**config.mk**
```make
export PLATFORM = ihp-sg13g2
export DESIGN_NAME = alu_functional_unit_flat
export DESIGN_NICKNAME = d
export VERILOG_FILES = /design/src/rtl/alu_functional_unit_pkg.sv /design/src/rtl/alu_functional_unit_if.sv /design/src/rtl/alu_core.sv /design/src/rtl/alu_functional_unit.sv /design/src/flat_wrapper.sv
export SDC_FILE = /design/constraint.sdc
export NUM_CORES = 1
export LEC_CHECK = 0
export ABC_AREA = 0
export BUFFER_PORTS_ARGS = -buffer_cell sg13g2_buf_2
export CAP_MARGIN = 20
export CORE_UTILIZATION = 35
export CTS_CLUSTER_SIZE = 6
export DETAILED_ROUTE_END_ITERATION = 7
export MAX_ROUTING_LAYER = Metal4
export SETUP_SLACK_MARGIN = 0.1
export SYNTH_ARGS = -nofsm -noshare
export SYNTH_HDL_FRONTEND = slang
export SYNTH_SLANG_ARGS = --single-unit
```
**constraint.sdc**
```tcl
create_clock -name clk_in -period 4.6 [get_ports clk_in]
set_input_delay 1.15 -clock clk_in [delete_from_list [all_inputs] [get_ports clk_in]]
set_output_delay 1.15 -clock clk_in [all_outputs]
set_load 0.03 [all_outputs]
```
**src/rtl/alu_functional_unit_pkg.sv**
```systemverilog
// Shared types for the ALU functional unit: opcode encoding, FU state, multiplier latency.
// The Mul opcode only executes when ALU_MUL_EN is defined.
package alu_functional_unit_pkg;

  typedef enum logic [3:0] {
    AluAdd  = 4'd0,
    AluSub  = 4'd1,
    AluAnd  = 4'd2,
    AluOr   = 4'd3,
    AluXor  = 4'd4,
    AluSlt  = 4'd5,
    AluSltu = 4'd6,
    AluSll  = 4'd7,
    AluSrl  = 4'd8,
    AluSra  = 4'd9,
    AluMul  = 4'd10
  } alu_func_e;

  typedef enum logic [1:0] {
    StIdle = 2'd0,
    StExec = 2'd1,
    StDone = 2'd2
  } fu_state_e;

  localparam int unsigned MUL_LATENCY = 4;

endpackage

```
**src/rtl/alu_functional_unit_if.sv**
```systemverilog
// Issue and CDB signals between the reservation station / CDB arbiter (master)
// and the ALU functional unit (slave).
interface alu_functional_unit_if;

  logic        valid_in;
  logic [31:0] rval1_in;
  logic [31:0] rval2_in;
  logic [3:0]  opcode_in;
  logic [2:0]  rob_idx_in;
  logic        fu_busy;
  logic        cdb_grant_in;
  logic        cdb_req_out;
  logic        cdb_valid_out;
  logic [2:0]  cdb_rob_idx_out;
  logic [31:0] cdb_value_out;

  modport master (
    output valid_in, rval1_in, rval2_in, opcode_in, rob_idx_in, cdb_grant_in,
    input  fu_busy, cdb_req_out, cdb_valid_out, cdb_rob_idx_out, cdb_value_out
  );

  modport slave (
    input  valid_in, rval1_in, rval2_in, opcode_in, rob_idx_in, cdb_grant_in,
    output fu_busy, cdb_req_out, cdb_valid_out, cdb_rob_idx_out, cdb_value_out
  );

endinterface

```
**src/rtl/alu_core.sv**
```systemverilog
// Combinational ALU datapath. The multiplier exists only when ALU_MUL_EN is defined;
// otherwise opcode 10 falls into the undefined-opcode path and yields 0.
module alu_core
  import alu_functional_unit_pkg::*;
(
  input  logic [31:0] i_rval1,
  input  logic [31:0] i_rval2,
  input  logic [3:0]  i_opcode,
  output logic [31:0] o_result
);

  logic [4:0] w_shamt;

  assign w_shamt = i_rval2[4:0];

  always_comb begin
    o_result = '0;
    case (i_opcode)
      AluAdd:  o_result = i_rval1 + i_rval2;
      AluSub:  o_result = i_rval1 - i_rval2;
      AluAnd:  o_result = i_rval1 & i_rval2;
      AluOr:   o_result = i_rval1 | i_rval2;
      AluXor:  o_result = i_rval1 ^ i_rval2;
      AluSlt:  o_result = {31'd0, $signed(i_rval1) < $signed(i_rval2)};
      AluSltu: o_result = {31'd0, i_rval1 < i_rval2};
      AluSll:  o_result = i_rval1 << w_shamt;
      AluSrl:  o_result = i_rval1 >> w_shamt;
      AluSra:  o_result = $unsigned($signed(i_rval1) >>> w_shamt);
`ifdef ALU_MUL_EN
      AluMul:  o_result = i_rval1 * i_rval2;
`endif
      default: o_result = '0;
    endcase
  end

endmodule

```
**src/rtl/alu_functional_unit.sv**
```systemverilog
// ALU functional unit: issue from the reservation station, hold the result until the CDB grants.
// Define ALU_MUL_EN to enable the multi-cycle Mul path (IDLE -> EXEC -> DONE).
module alu_functional_unit
  import alu_functional_unit_pkg::*;
(
  input logic                  clk_in,
  input logic                  rst_in,
  alu_functional_unit_if.slave fu_if
);

  fu_state_e   r_state;
  fu_state_e   w_state_next;
  logic [31:0] r_value;
  logic [31:0] w_result;
  logic [2:0]  r_rob_idx;
  logic        w_issue;
  logic        w_is_mul;
  logic        w_cnt_done;
  logic        w_req;

  alu_core u_alu_core (
    .i_rval1  (fu_if.rval1_in),
    .i_rval2  (fu_if.rval2_in),
    .i_opcode (fu_if.opcode_in),
    .o_result (w_result)
  );

  assign w_issue = (r_state == StIdle) && fu_if.valid_in;

`ifdef ALU_MUL_EN
  localparam int unsigned CntWidth = (MUL_LATENCY > 1) ? $clog2(MUL_LATENCY) : 1;
  localparam logic [CntWidth-1:0] CntLast = CntWidth'(MUL_LATENCY - 1);

  logic [CntWidth-1:0] r_cnt;

  assign w_is_mul   = (fu_if.opcode_in == AluMul);
  assign w_cnt_done = (r_cnt == CntLast);

  // Counts EXEC cycles; the product itself is captured at issue.
  always_ff @(posedge clk_in) begin
    if (rst_in || (r_state != StExec)) begin
      r_cnt <= '0;
    end else begin
      r_cnt <= r_cnt + 1'b1;
    end
  end
`else
  assign w_is_mul   = 1'b0;
  assign w_cnt_done = 1'b1;
`endif

  always_ff @(posedge clk_in) begin
    if (rst_in) begin
      r_state   <= StIdle;
      r_value   <= '0;
      r_rob_idx <= '0;
    end else begin
      r_state <= w_state_next;
      if (w_issue) begin
        r_value   <= w_result;
        r_rob_idx <= fu_if.rob_idx_in;
      end
    end
  end

  always_comb begin
    w_state_next = r_state;
    case (r_state)
      StIdle: begin
        if (fu_if.valid_in) begin
          w_state_next = w_is_mul ? StExec : StDone;
        end
      end
      StExec: begin
        if (w_cnt_done) begin
          w_state_next = StDone;
        end
      end
      StDone: begin
        if (fu_if.cdb_grant_in) begin
          w_state_next = StIdle;
        end
      end
      default: w_state_next = StIdle;
    endcase
  end

  // Outputs are forced quiet while reset is asserted so a pending result is never broadcast.
  always_comb begin
    w_req                 = (r_state == StDone) && !rst_in;
    fu_if.fu_busy         = ((r_state != StIdle) && !rst_in) || fu_if.valid_in;
    fu_if.cdb_req_out     = w_req;
    fu_if.cdb_valid_out   = w_req && fu_if.cdb_grant_in;
    fu_if.cdb_rob_idx_out = rst_in ? 3'd0 : r_rob_idx;
    fu_if.cdb_value_out   = rst_in ? 32'd0 : r_value;
  end

endmodule
```
**src/flat_wrapper.sv**
```systemverilog
// flat-port wrapper written by rule: the top's interface ports become plain ports
module alu_functional_unit_flat import alu_functional_unit_pkg::*;
  (clk_in, rst_in, fu_if_valid_in, fu_if_rval1_in, fu_if_rval2_in, fu_if_opcode_in, fu_if_rob_idx_in, fu_if_cdb_grant_in, fu_if_fu_busy, fu_if_cdb_req_out, fu_if_cdb_valid_out, fu_if_cdb_rob_idx_out, fu_if_cdb_value_out);
  alu_functional_unit_if fu_if_i ();
  input logic clk_in;
  input logic rst_in;
  input wire logic [$bits(fu_if_i.valid_in)-1:0] fu_if_valid_in;
  input wire logic [$bits(fu_if_i.rval1_in)-1:0] fu_if_rval1_in;
  input wire logic [$bits(fu_if_i.rval2_in)-1:0] fu_if_rval2_in;
  input wire logic [$bits(fu_if_i.opcode_in)-1:0] fu_if_opcode_in;
  input wire logic [$bits(fu_if_i.rob_idx_in)-1:0] fu_if_rob_idx_in;
  input wire logic [$bits(fu_if_i.cdb_grant_in)-1:0] fu_if_cdb_grant_in;
  output wire logic [$bits(fu_if_i.fu_busy)-1:0] fu_if_fu_busy;
  output wire logic [$bits(fu_if_i.cdb_req_out)-1:0] fu_if_cdb_req_out;
  output wire logic [$bits(fu_if_i.cdb_valid_out)-1:0] fu_if_cdb_valid_out;
  output wire logic [$bits(fu_if_i.cdb_rob_idx_out)-1:0] fu_if_cdb_rob_idx_out;
  output wire logic [$bits(fu_if_i.cdb_value_out)-1:0] fu_if_cdb_value_out;
  assign fu_if_i.valid_in = fu_if_valid_in;
  assign fu_if_i.rval1_in = fu_if_rval1_in;
  assign fu_if_i.rval2_in = fu_if_rval2_in;
  assign fu_if_i.opcode_in = fu_if_opcode_in;
  assign fu_if_i.rob_idx_in = fu_if_rob_idx_in;
  assign fu_if_i.cdb_grant_in = fu_if_cdb_grant_in;
  assign fu_if_fu_busy = fu_if_i.fu_busy;
  assign fu_if_cdb_req_out = fu_if_i.cdb_req_out;
  assign fu_if_cdb_valid_out = fu_if_i.cdb_valid_out;
  assign fu_if_cdb_rob_idx_out = fu_if_i.cdb_rob_idx_out;
  assign fu_if_cdb_value_out = fu_if_i.cdb_value_out;
  alu_functional_unit u_core (.clk_in(clk_in), .rst_in(rst_in), .fu_if(fu_if_i));
endmodule
```
==> results.sh, run 1 <==
export IMPL_totalNegativeSetupSlack_ns=0
export IMPL_hold_viol=0
export IMPL_post_cts_resized=0
export IMPL_outcome="complete, no violations"
export IMPL_grt_max_degree=9
export IMPL_clock_skew_ns=0.00547
export IMPL_synth_top_area_share_pct=12.8
export IMPL_via_per_inst=7.15
export IMPL_clkSinkCount=36
export IMPL_synth_cell_types=38
export IMPL_crit_path_start_kind="primary input"
export IMPL_placementRows=58
export IMPL_io_buffers=112
export IMPL_synth_most_common_cell="o21ai_1"
export IMPL_postCtsHoldBufs=0
export IMPL_tightest_slew_ns=0.746
export IMPL_min_period_over_period_pct=82.7
export IMPL_grt_pass1_wl_um=81300
export IMPL_powerDensity_nw_per_um2=79.5
export IMPL_yosys_most_used_dff="dfrbpq_1"
export IMPL_avgSynthCellArea_um2=11.0
export IMPL_syn_area_um2=17400
export IMPL_grt_ovfl_total=0
export IMPL_dp_hpwl_um=46700
export IMPL_regArea_um2=1760
export IMPL_cp_arrival_ns=3.85
export IMPL_drt_initial_drc_count=1115
export IMPL_synth_top_cells_by_count="o21ai_1, a21oi_1, buf_1, nor2_1, nand2_1"
export IMPL_crit_fanout=8
export IMPL_multi_input_area_um2=13600
export IMPL_clock_latency_ns=0.18
export IMPL_initial_core_util_pct=35.7
export IMPL_cts_tree="done"
export IMPL_chipHeight_um=258
export IMPL_finalCriticalPeriod_ns=3.80
export IMPL_antennaDiodeCount=0
export IMPL_max_freq_mhz=263
export IMPL_antenna_found_initial=0
export IMPL_postCtsSetupRepairBufs=0
export IMPL_syn2layout_area_growth_pct=5.18
export IMPL_fin_cells=1704
export IMPL_clock_path_buffers=2
export IMPL_maxSlewViolCount=0
export IMPL_vias=12200
export IMPL_synth_largest_area_cell="mux2_1"
export IMPL_wl_um=55000
export IMPL_dieWidth_um=258
export IMPL_relSlewSlack_pct=70.2
export IMPL_end_kind="flop"
export IMPL_cts_clk_slew_worst_paths_ns=0.03
export IMPL_grt_setup_unrepaired="false"
export IMPL_path_class="primary input to flop"
export IMPL_r2r_start="u_core.r_state[1]"
export IMPL_grt_pass1_vias=11400
export IMPL_drv_fanout=0
export IMPL_ios=113
export IMPL_setup_viol=0
export IMPL_wl_metal3_um=25400
export IMPL_cts_htree_levels=3
export IMPL_fp_dieArea_um2=66500
export IMPL_globalplace_congestion=0.763
export IMPL_drive_gt1_share_pct=7.69
export IMPL_maxCapViolCount=0
export IMPL_holdCritStartpoint="u_core.r_value[29]"
export IMPL_reg2reg_slack_ns=2.85
export IMPL_wl_metal4_um=5490
export IMPL_crit_required_ns=4.65
export IMPL_metal2Wirelength_um=24100
export IMPL_routedWlPerCell_um=32.3
export IMPL_p_leak_nw=1950
export IMPL_syn_inst=1582
export IMPL_drc=0
export IMPL_dp_cells=1691
export IMPL_clock_root_buffer="buf_8"
export IMPL_synth_seq_area_share_pct=10.1
export IMPL_max_vdd_ir_drop_uv=1610
export IMPL_crit_path_start="fu_if_rval2_in[0]"
export IMPL_nFillCells=3341
export IMPL_numCtsBuffers=9
export IMPL_ys_warn_count=1
export IMPL_synth_seq_cells=36
export IMPL_core_area_um2=48700
export IMPL_ys_top_cells_by_area="mux2_1, o21ai_1, dfrbpq_1"
export IMPL_drt_antenna_violating_nets=0
export IMPL_fin_nets=1777
export IMPL_num_tap_cells=0
export IMPL_dr_pass1_iters=5
export IMPL_min_path_type="flop to flop"
export IMPL_grt_usage_pct=14.6
## state kept, by name, summed over array words and instances (netlist names)
| signal | count |
|---|---|
| u_core.r_value | 32 |
| u_core.r_state | 1 |
| u_core.r_rob_idx | 3 |
## cell usage in the layout (no fill, tap or decap), drive strengths merged, types with 36 or more instances in the layout
| master | instances |
|---|---|
| buf | 284 |
| nor3 | 40 |
| mux2 | 123 |
| inv | 53 |
| and2 | 43 |
| xnor2 | 37 |
| dfrbpq | 36 |
| nor2 | 145 |
| nand2b | 48 |
| nor2b | 74 |
| o21ai | 239 |
| nand2 | 130 |
| a21oi | 193 |
| tiehi | 36 |
| a221oi | 49 |
## critical path, stage by stage
cell     delay [ns]
buf_2          0.07
buf_1          0.18
buf_1          0.24
buf_1          0.24
buf_1          0.27
buf_1          0.23
buf_1          0.20
mux2_1         0.20
o21ai_1        0.12
mux2_1         0.15
nand2_1        0.10
o21ai_1        0.07
a21oi_1        0.09
o21ai_1        0.23
nor3_1         0.11
mux2_1         0.14
nor3_2         0.08
## layout make-up
cell class | count | area share, %
Inverter | 49 | 1.47
Multi-Input combinational cell | 1295 | 74.2
Timing Repair Buffer | 275 | 12.0
Tie cell | 36 | 1.43
Clock inverter | 4 | 0.119
Sequential cell | 36 | 9.64
Clock buffer | 9 | 1.16
## cell families after synthesis
logic type	Yosys count	synth area share, %
buf+inv	250	11.8
xor+xnor	58	4.84
other cells	1	0.0417
compound gates	527	29.8
simple gates	577	28.4
mux	133	15.0
flops	36	10.1
## metrics by stage
| step | hold WS (ns) | power, mW | worst slack (ns) | utilization [%] | instance area, um2 |
|---|---|---|---|---|---|
| floorplan | 0.283 | 1.01 | 1.58 | - | 17700 |
| global placement | 0.316 | 1.17 | 0.824 | 37.1 | 18100 |
| detailed placement | 0.321 | 1.18 | 0.716 | 37.1 | 18100 |
| CTS | 0.331 | 1.44 | 0.915 | 37.6 | 18300 |
| global route | 0.351 | 1.53 | 0.692 | 37.6 | 18300 |
| finish | 0.332 | 1.45 | 0.798 | 37.6 | 18300 |
## report_power, final
group	internal (mW)	switching (mW)	total, mW
registers	0.459	0.00923	0.468
logic	0.286	0.446	0.732
clock network	0.146	0.107	0.255
## final timing paths
check                        to  cells after the start
min          u_core.r_value[29]                      2
min reg2reg  u_core.r_value[29]                      2
max reg2reg  u_core.r_value[26]                      8
max          u_core.r_value[25]                     17
## layer usage
metal	GRT usage, %	part of all wire (%)	vias up
Metal5	-	0	-
Metal4	1.14	10	0
Metal3	17.3	46	792
Metal2	24.8	44	5669
Metal1	-	-	5716
Note: power is estimated with default switching activity, not from simulation.
==> run 2: changes to the inputs <==
Settings changed: ABC_AREA 0 to 1.
Clock period 4.6 ns to 3.5 ns, I/O delays scaled along.
==> run 2 against run 1 <==
Effect of this change: core utilization increased by 3.2 points; register-to-register slack got worse by 1.0 ns; clock-buffer cell count unchanged; non-clock buffer count up 51; synthesized area down 14%; clock power rose by 28%; die area is 12% lower; clock skew fell by 0.0011 ns; final cell count increased by 6.9%; sequential power rose by 31%; final area is 6.3% lower.
==> results.sh, run 2 <==
export IMPL_outcome="complete, no violations"
export IMPL_crit_path_top_delay_cell="nand3_1"
export IMPL_maxCapViolCount=0
export IMPL_cp_common_cell="nand2_2"
export IMPL_ys_top_cells_by_area="a21oi_1, nand2_1, dfrbpq_1"
export IMPL_synth_most_common_cell="nand2_1"
export IMPL_powerDensity_nw_per_um2=99.5
export IMPL_cts_clk_slew_worst_paths_ns=0.03
export IMPL_drt_antenna_violating_nets=0
export IMPL_synth_top_area_share_pct=12.4
export IMPL_cts_htree_levels=3
export IMPL_synth_seq_cells=36
export IMPL_placementRows=54
export IMPL_synth_largest_area_cell="a21oi_1"
export IMPL_dieWidth_um=242
export IMPL_finalCriticalPeriod_ns=3.46
export IMPL_drt_initial_drc_count=969
export IMPL_end_kind="flop"
export IMPL_clock_skew_ns=0.00434
export IMPL_postCtsHoldBufs=0
export IMPL_chipHeight_um=242
export IMPL_synth_comb_area_leader="simple AND/OR/NAND/NOR gates"
export IMPL_hold_ws_ns=0.292
export IMPL_p_leak_nw=1590
export IMPL_max_freq_mhz=289
export IMPL_dp_hpwl_um=41400
export IMPL_antenna_found_initial=0
export IMPL_metal2Wirelength_um=21000
export IMPL_fp_dieArea_um2=58400
export IMPL_dr_pass1_iters=5
export IMPL_max_vdd_ir_drop_uv=3500
export IMPL_multi_input_area_um2=11000
export IMPL_cp_arrival_ns=3.52
export IMPL_synth_compound_area_share_pct=28.5
export IMPL_ys_warn_count=1
export IMPL_final_common_cell="nand2_1"
export IMPL_drv_fanout=0
export IMPL_initial_core_util_pct=35.5
export IMPL_grt_pass1_vias=10700
export IMPL_core_area_um2=42000
export IMPL_synth_cell_types=36
export IMPL_num_tap_cells=0
export IMPL_clock_root_buffer="buf_8"
export IMPL_crit_fanout=5
export IMPL_relSlewSlack_pct=79.4
export IMPL_antennaDiodeCount=0
export IMPL_regArea_um2=1760
export IMPL_min_path_type="flop to flop"
export IMPL_syn_inst=1552
export IMPL_layout_common_cells="nand2_1, inv_1, buf_1, a21oi_1, nor2_1"
export IMPL_grt_max_degree=9
export IMPL_tightest_slew_ns=0.517
export IMPL_largestRegisters="u_core.r_value (32), u_core.r_rob_idx (3), u_core.r_state (1)"
export IMPL_wl_metal3_um=22400
export IMPL_crit_required_ns=3.55
export IMPL_synth_mux_area_share_pct=3.89
export IMPL_syn_area_um2=14900
export IMPL_min_period_over_period_pct=98.9
export IMPL_avgSynthCellArea_um2=9.63
export IMPL_p_total_mw=1.71
export IMPL_clkSinkCount=36
export IMPL_numCtsBuffers=9
export IMPL_grt_usage_pct=14.6
export IMPL_pre_cts_slack_ns=-0.131
export IMPL_routedWlPerCell_um=26.4
export IMPL_via_per_inst=6.22
export IMPL_wl_um=48000
export IMPL_critPathBufInv=1
export IMPL_maxSlewViolCount=0
export IMPL_globalplace_congestion=0.704
export IMPL_syn2layout_area_growth_pct=14.7
export IMPL_ios=113
export IMPL_setup_viol=0
export IMPL_vias=11300
export IMPL_totalNegativeSetupSlack_ns=0
export IMPL_clock_path_buffers=2
export IMPL_synth_seq_area_share_pct=11.8
export IMPL_hold_viol=0
export IMPL_yosys_most_used_dff="dfrbpq_1"
export IMPL_nFillCells=2920
export IMPL_crit_path_max_incr_delay_ns=0.12
export IMPL_drc=0
export IMPL_top_register="u_core.r_value"
export IMPL_largest_reg_flops=32
export IMPL_crit_path_start_kind="primary input"
export IMPL_drive_gt1_share_pct=12.6
export IMPL_grt_setup_unrepaired="true"
export IMPL_crit_family="simple AND/OR/NAND/NOR gates"
export IMPL_synth_xor_area_share_pct=1.36
export IMPL_synth_top_cells_by_count="nand2_1, inv_1, a21oi_1, nor2_1, o21ai_1"
export IMPL_setup_slack_ns=0.0387
export IMPL_cts_tree="done"
export IMPL_path_class="primary input to flop"
export IMPL_wl_metal4_um=4660
export IMPL_synth_simple_area_share_pct=39.1
export IMPL_clock_latency_ns=0.18
export IMPL_io_buffers=112
export IMPL_grt_pass1_wl_um=71300
export IMPL_grt_ovfl_total=0
export IMPL_fin_nets=1894
run 2: final timing paths:
check,from,endpoint,slack (ns),depth (start not counted)
setup reg to reg,u_core.r_state[1],u_core.r_value[19],1.85,9
hold reg to reg,u_core.r_rob_idx[2],u_core.r_rob_idx[2],0.29,2
hold / removal,u_core.r_rob_idx[2],u_core.r_rob_idx[2],0.29,2
setup / recovery,fu_if_rval2_in[1],u_core.r_value[0],0.04,49
run 2: where the power goes:
group          switching [mW]  internal [mW]
clock network           0.133          0.192
registers             0.00538          0.605
logic                   0.497          0.272
run 2: routing by layer:
layer	up-vias	GRT usage, %	part of all wire [%]
Metal1	5632	-	-
Metal2	5098	24.3	44
Metal3	597	17.7	47
Metal4	0	0.794	9.7
Metal5	-	-	0
run 2: worst min-delay path: cells and delay by family, from the launching register on:
family	cells	cell delay, ns
DFF	1	0.16
AOI/OAI and AO/OA	1	0.05
buffers and inverters	1	0.04
run 2: through the flow:
| step | std cells | utilization, % | cell area, um2 |
|---|---|---|---|
| floorplan | 1587 | - | 15200 |
| global placement | 1784 | 39.5 | 16600 |
| detailed placement | 1784 | 39.5 | 16600 |
| CTS | 1797 | 40.1 | 16800 |
| global route | 1821 | 40.8 | 17100 |
| finish | 1821 | 40.8 | 17100 |
run 2: cells by family after synthesis:
logic type      count (synthesis)
simple gates                  700
compound gates                434
buf+inv                       335
flops                          36
mux                            32
xor+xnor                       14
other cells                     1
run 2: layout make-up:
cell class / count / share of cell area (%)
Tie cell: 36 / 1.52
Timing Repair Buffer: 326 / 15.5
Inverter: 230 / 7.43
Clock inverter: 4 / 0.127
Sequential cell: 36 / 10.3
Clock buffer: 9 / 1.24
Multi-Input combinational cell: 1180 / 63.9
run 2: repair_timing:
action | in CTS | in global routing
resized for setup | 1 | 16
setup endpoints to repair | 1 | 11
pin swaps | 1 | 20
setup buffers | 0 | 24
==> run 3: changes to the inputs <==
Settings changed: CORE_MARGIN set to 25, PLACE_DENSITY set to 0.59.
==> run 3 against run 2 <==
Effect of this change: critical endpoint is now u_core.r_value[3]; non-clock buffer count increased by 46; the flow now finishes with violations (negative setup slack); first-iteration DRC count decreased by 2.0%; core utilization increased by 1.1 points; critical path type unchanged.
==> results.sh, run 3 (same netlist as run 2, synthesis figures left out) <==
export IMPL_outcome="finished, violations left"
export IMPL_violations="negative setup slack"
export IMPL_grt_usage_pct=13.6
export IMPL_crit_path_end="u_core.r_value[3]"
export IMPL_maxCapViolCount=0
export IMPL_cts_tree="done"
export IMPL_grt_setup_unrepaired="true"
export IMPL_hold_ws_ns=0.295
export IMPL_clock_skew_ns=0.00356
export IMPL_top_register="u_core.r_value"
export IMPL_postCtsHoldBufs=0
export IMPL_powerDensity_nw_per_um2=99.0
export IMPL_p_comb_share_pct=46.2
export IMPL_fp_dieArea_um2=65900
export IMPL_reg2reg_slack_ns=1.91
export IMPL_nFillCells=2891
export IMPL_holdCritStartpoint="u_core.r_rob_idx[2]"
export IMPL_min_path_type="flop to flop"
export IMPL_end_kind="flop"
export IMPL_final_util_pct=41.9
export IMPL_dieWidth_um=257
export IMPL_chipHeight_um=257
export IMPL_cts_htree_levels=3
export IMPL_grt_max_degree=9
export IMPL_max_vdd_ir_drop_uv=2370
export IMPL_final_common_cell="nand2_1"
export IMPL_p_int_mw=1.09
export IMPL_ios=113
export IMPL_relSlewSlack_pct=84.4
export IMPL_setup_viol=4
export IMPL_crit_path_start_kind="primary input"
export IMPL_tightest_slew_ns=0.390
export IMPL_placementRows=54
export IMPL_syn2layout_area_growth_pct=17.8
export IMPL_r2r_end="u_core.r_value[19]"
export IMPL_dr_pass1_iters=5
export IMPL_antennaDiodeCount=0
export IMPL_crit_fanout=5
export IMPL_initial_core_util_pct=35.5
export IMPL_min_period_over_period_pct=104
export IMPL_routedWlPerCell_um=27.0
export IMPL_drv_fanout=0
export IMPL_crit_path_start="fu_if_rval2_in[1]"
export IMPL_finalCriticalPeriod_ns=3.65
export IMPL_hold_viol=0
export IMPL_pre_cts_slack_ns=-0.109
export IMPL_numCtsBuffers=9
export IMPL_clkSinkCount=36
export IMPL_drt_initial_drc_count=950
export IMPL_drive_gt1_share_pct=13.6
export IMPL_grt_ovfl_total=0
export IMPL_clockPowerShare_pct=18.7
export IMPL_regArea_um2=1760
export IMPL_clock_path_buffers=2
export IMPL_crit_path_max_incr_delay_ns=0.15
export IMPL_clock_latency_ns=0.18
export IMPL_swShare_pct=37.3
export IMPL_maxSlewViolCount=0
export IMPL_via_per_inst=6.15
export IMPL_power_switching_uw=651
export IMPL_io_buffers=112
export IMPL_cts_clk_slew_worst_paths_ns=0.03
export IMPL_largestRegisters="u_core.r_value (32), u_core.r_rob_idx (3), u_core.r_state (1)"
export IMPL_antenna_found_initial=0
export IMPL_path_class="primary input to flop"
export IMPL_fin_nets=1940
export IMPL_cp_common_cell="buf_1"
export IMPL_grt_pass1_vias=11100
export IMPL_drc=0
export IMPL_max_freq_mhz=274
export IMPL_p_total_mw=1.74
export IMPL_cp_arrival_ns=3.71
export IMPL_grt_pass1_wl_um=74500
export IMPL_r2r_start="u_core.r_state[1]"
export IMPL_multi_input_area_um2=11000
export IMPL_p_leak_nw=1570
export IMPL_r2r_cells=9
export IMPL_crit_required_ns=3.56
export IMPL_clock_root_buffer="buf_8"
export IMPL_layout_common_cells="nand2_1, buf_1, inv_1, a21oi_1, nor2_1"
export IMPL_wl_um=50400
export IMPL_vias=11500
export IMPL_drt_antenna_violating_nets=0
export IMPL_setup_slack_ns=-0.153
export IMPL_crit_path_top_delay_cell="nor4_2"
export IMPL_num_tap_cells=0
export IMPL_largest_reg_flops=32
export IMPL_globalplace_congestion=0.718
export IMPL_core_area_um2=42000
export IMPL_seq_power_share_pct=35.0
export IMPL_dp_hpwl_um=42600
## run 3: critical path, delay by kind of cell
| family | cells | cell delay [ns] |
|---|---|---|
| compound gates | 1 | 0.05 |
| xor+xnor | 1 | 0.09 |
| buf+inv | 32 | 2.26 |
| simple gates | 5 | 0.43 |
## run 3: power by group through the flow
stage               Clock, mW  Combinational (mW)  Sequential (mW)
finish                  0.327               0.806            0.611
global route            0.352               0.885            0.613
CTS                     0.332               0.751            0.611
detailed placement          0               0.736            0.616
global placement            0               0.731            0.615
floorplan                   0               0.501            0.614
## run 3: how the worst min path moves through the flow
stage	endpoint	slack (ns)	cells after the start
floorplan	u_core.r_rob_idx[2]	0.27	2
global placement	u_core.r_rob_idx[2]	0.28	2
detailed placement	u_core.r_rob_idx[2]	0.29	2
CTS	u_core.r_rob_idx[2]	0.30	2
global route	u_core.r_value[18]	0.32	2
finish	u_core.r_rob_idx[2]	0.30	2
## run 3: area by class of cell
| class | instances | share of cell area (%) |
|---|---|---|
| Clock buffer | 9 | 1.21 |
| Clock inverter | 4 | 0.124 |
| Inverter | 230 | 7.26 |
| Multi-Input combinational cell | 1180 | 62.5 |
| Sequential cell | 36 | 10.0 |
| Tie cell | 36 | 1.48 |
| Timing Repair Buffer | 372 | 17.4 |
## run 3: repair_timing
action	CTS	global route
cloned	0	0
gates resized for setup	2	35
pin swaps	3	22
hold endpoints to repair	0	0
setup buffers	32	34
setup endpoints to repair	3	13
## run 3: routing by layer
| metal | routed length [um] | GRT usage, % | vias up | share of wire [%] |
|---|---|---|---|---|
| Metal1 | - | - | 5710 | - |
| Metal2 | 22500 | 22.4 | 5196 | 45 |
| Metal3 | 23400 | 16.5 | 568 | 47 |
| Metal4 | 4390 | 1.02 | 0 | 8.7 |
| Metal5 | 0 | - | - | 0 |
## run 3: metrics by stage
step                      area [um2]  TNS, ns  std cells
after floorplan                15200        0       1587
after global placement         16600  -0.0425       1788
after detailed placement       16600   -0.566       1788
after CTS                      17100        0       1833
after global routing           17600    -2.02       1867
final                          17600   -0.357       1867
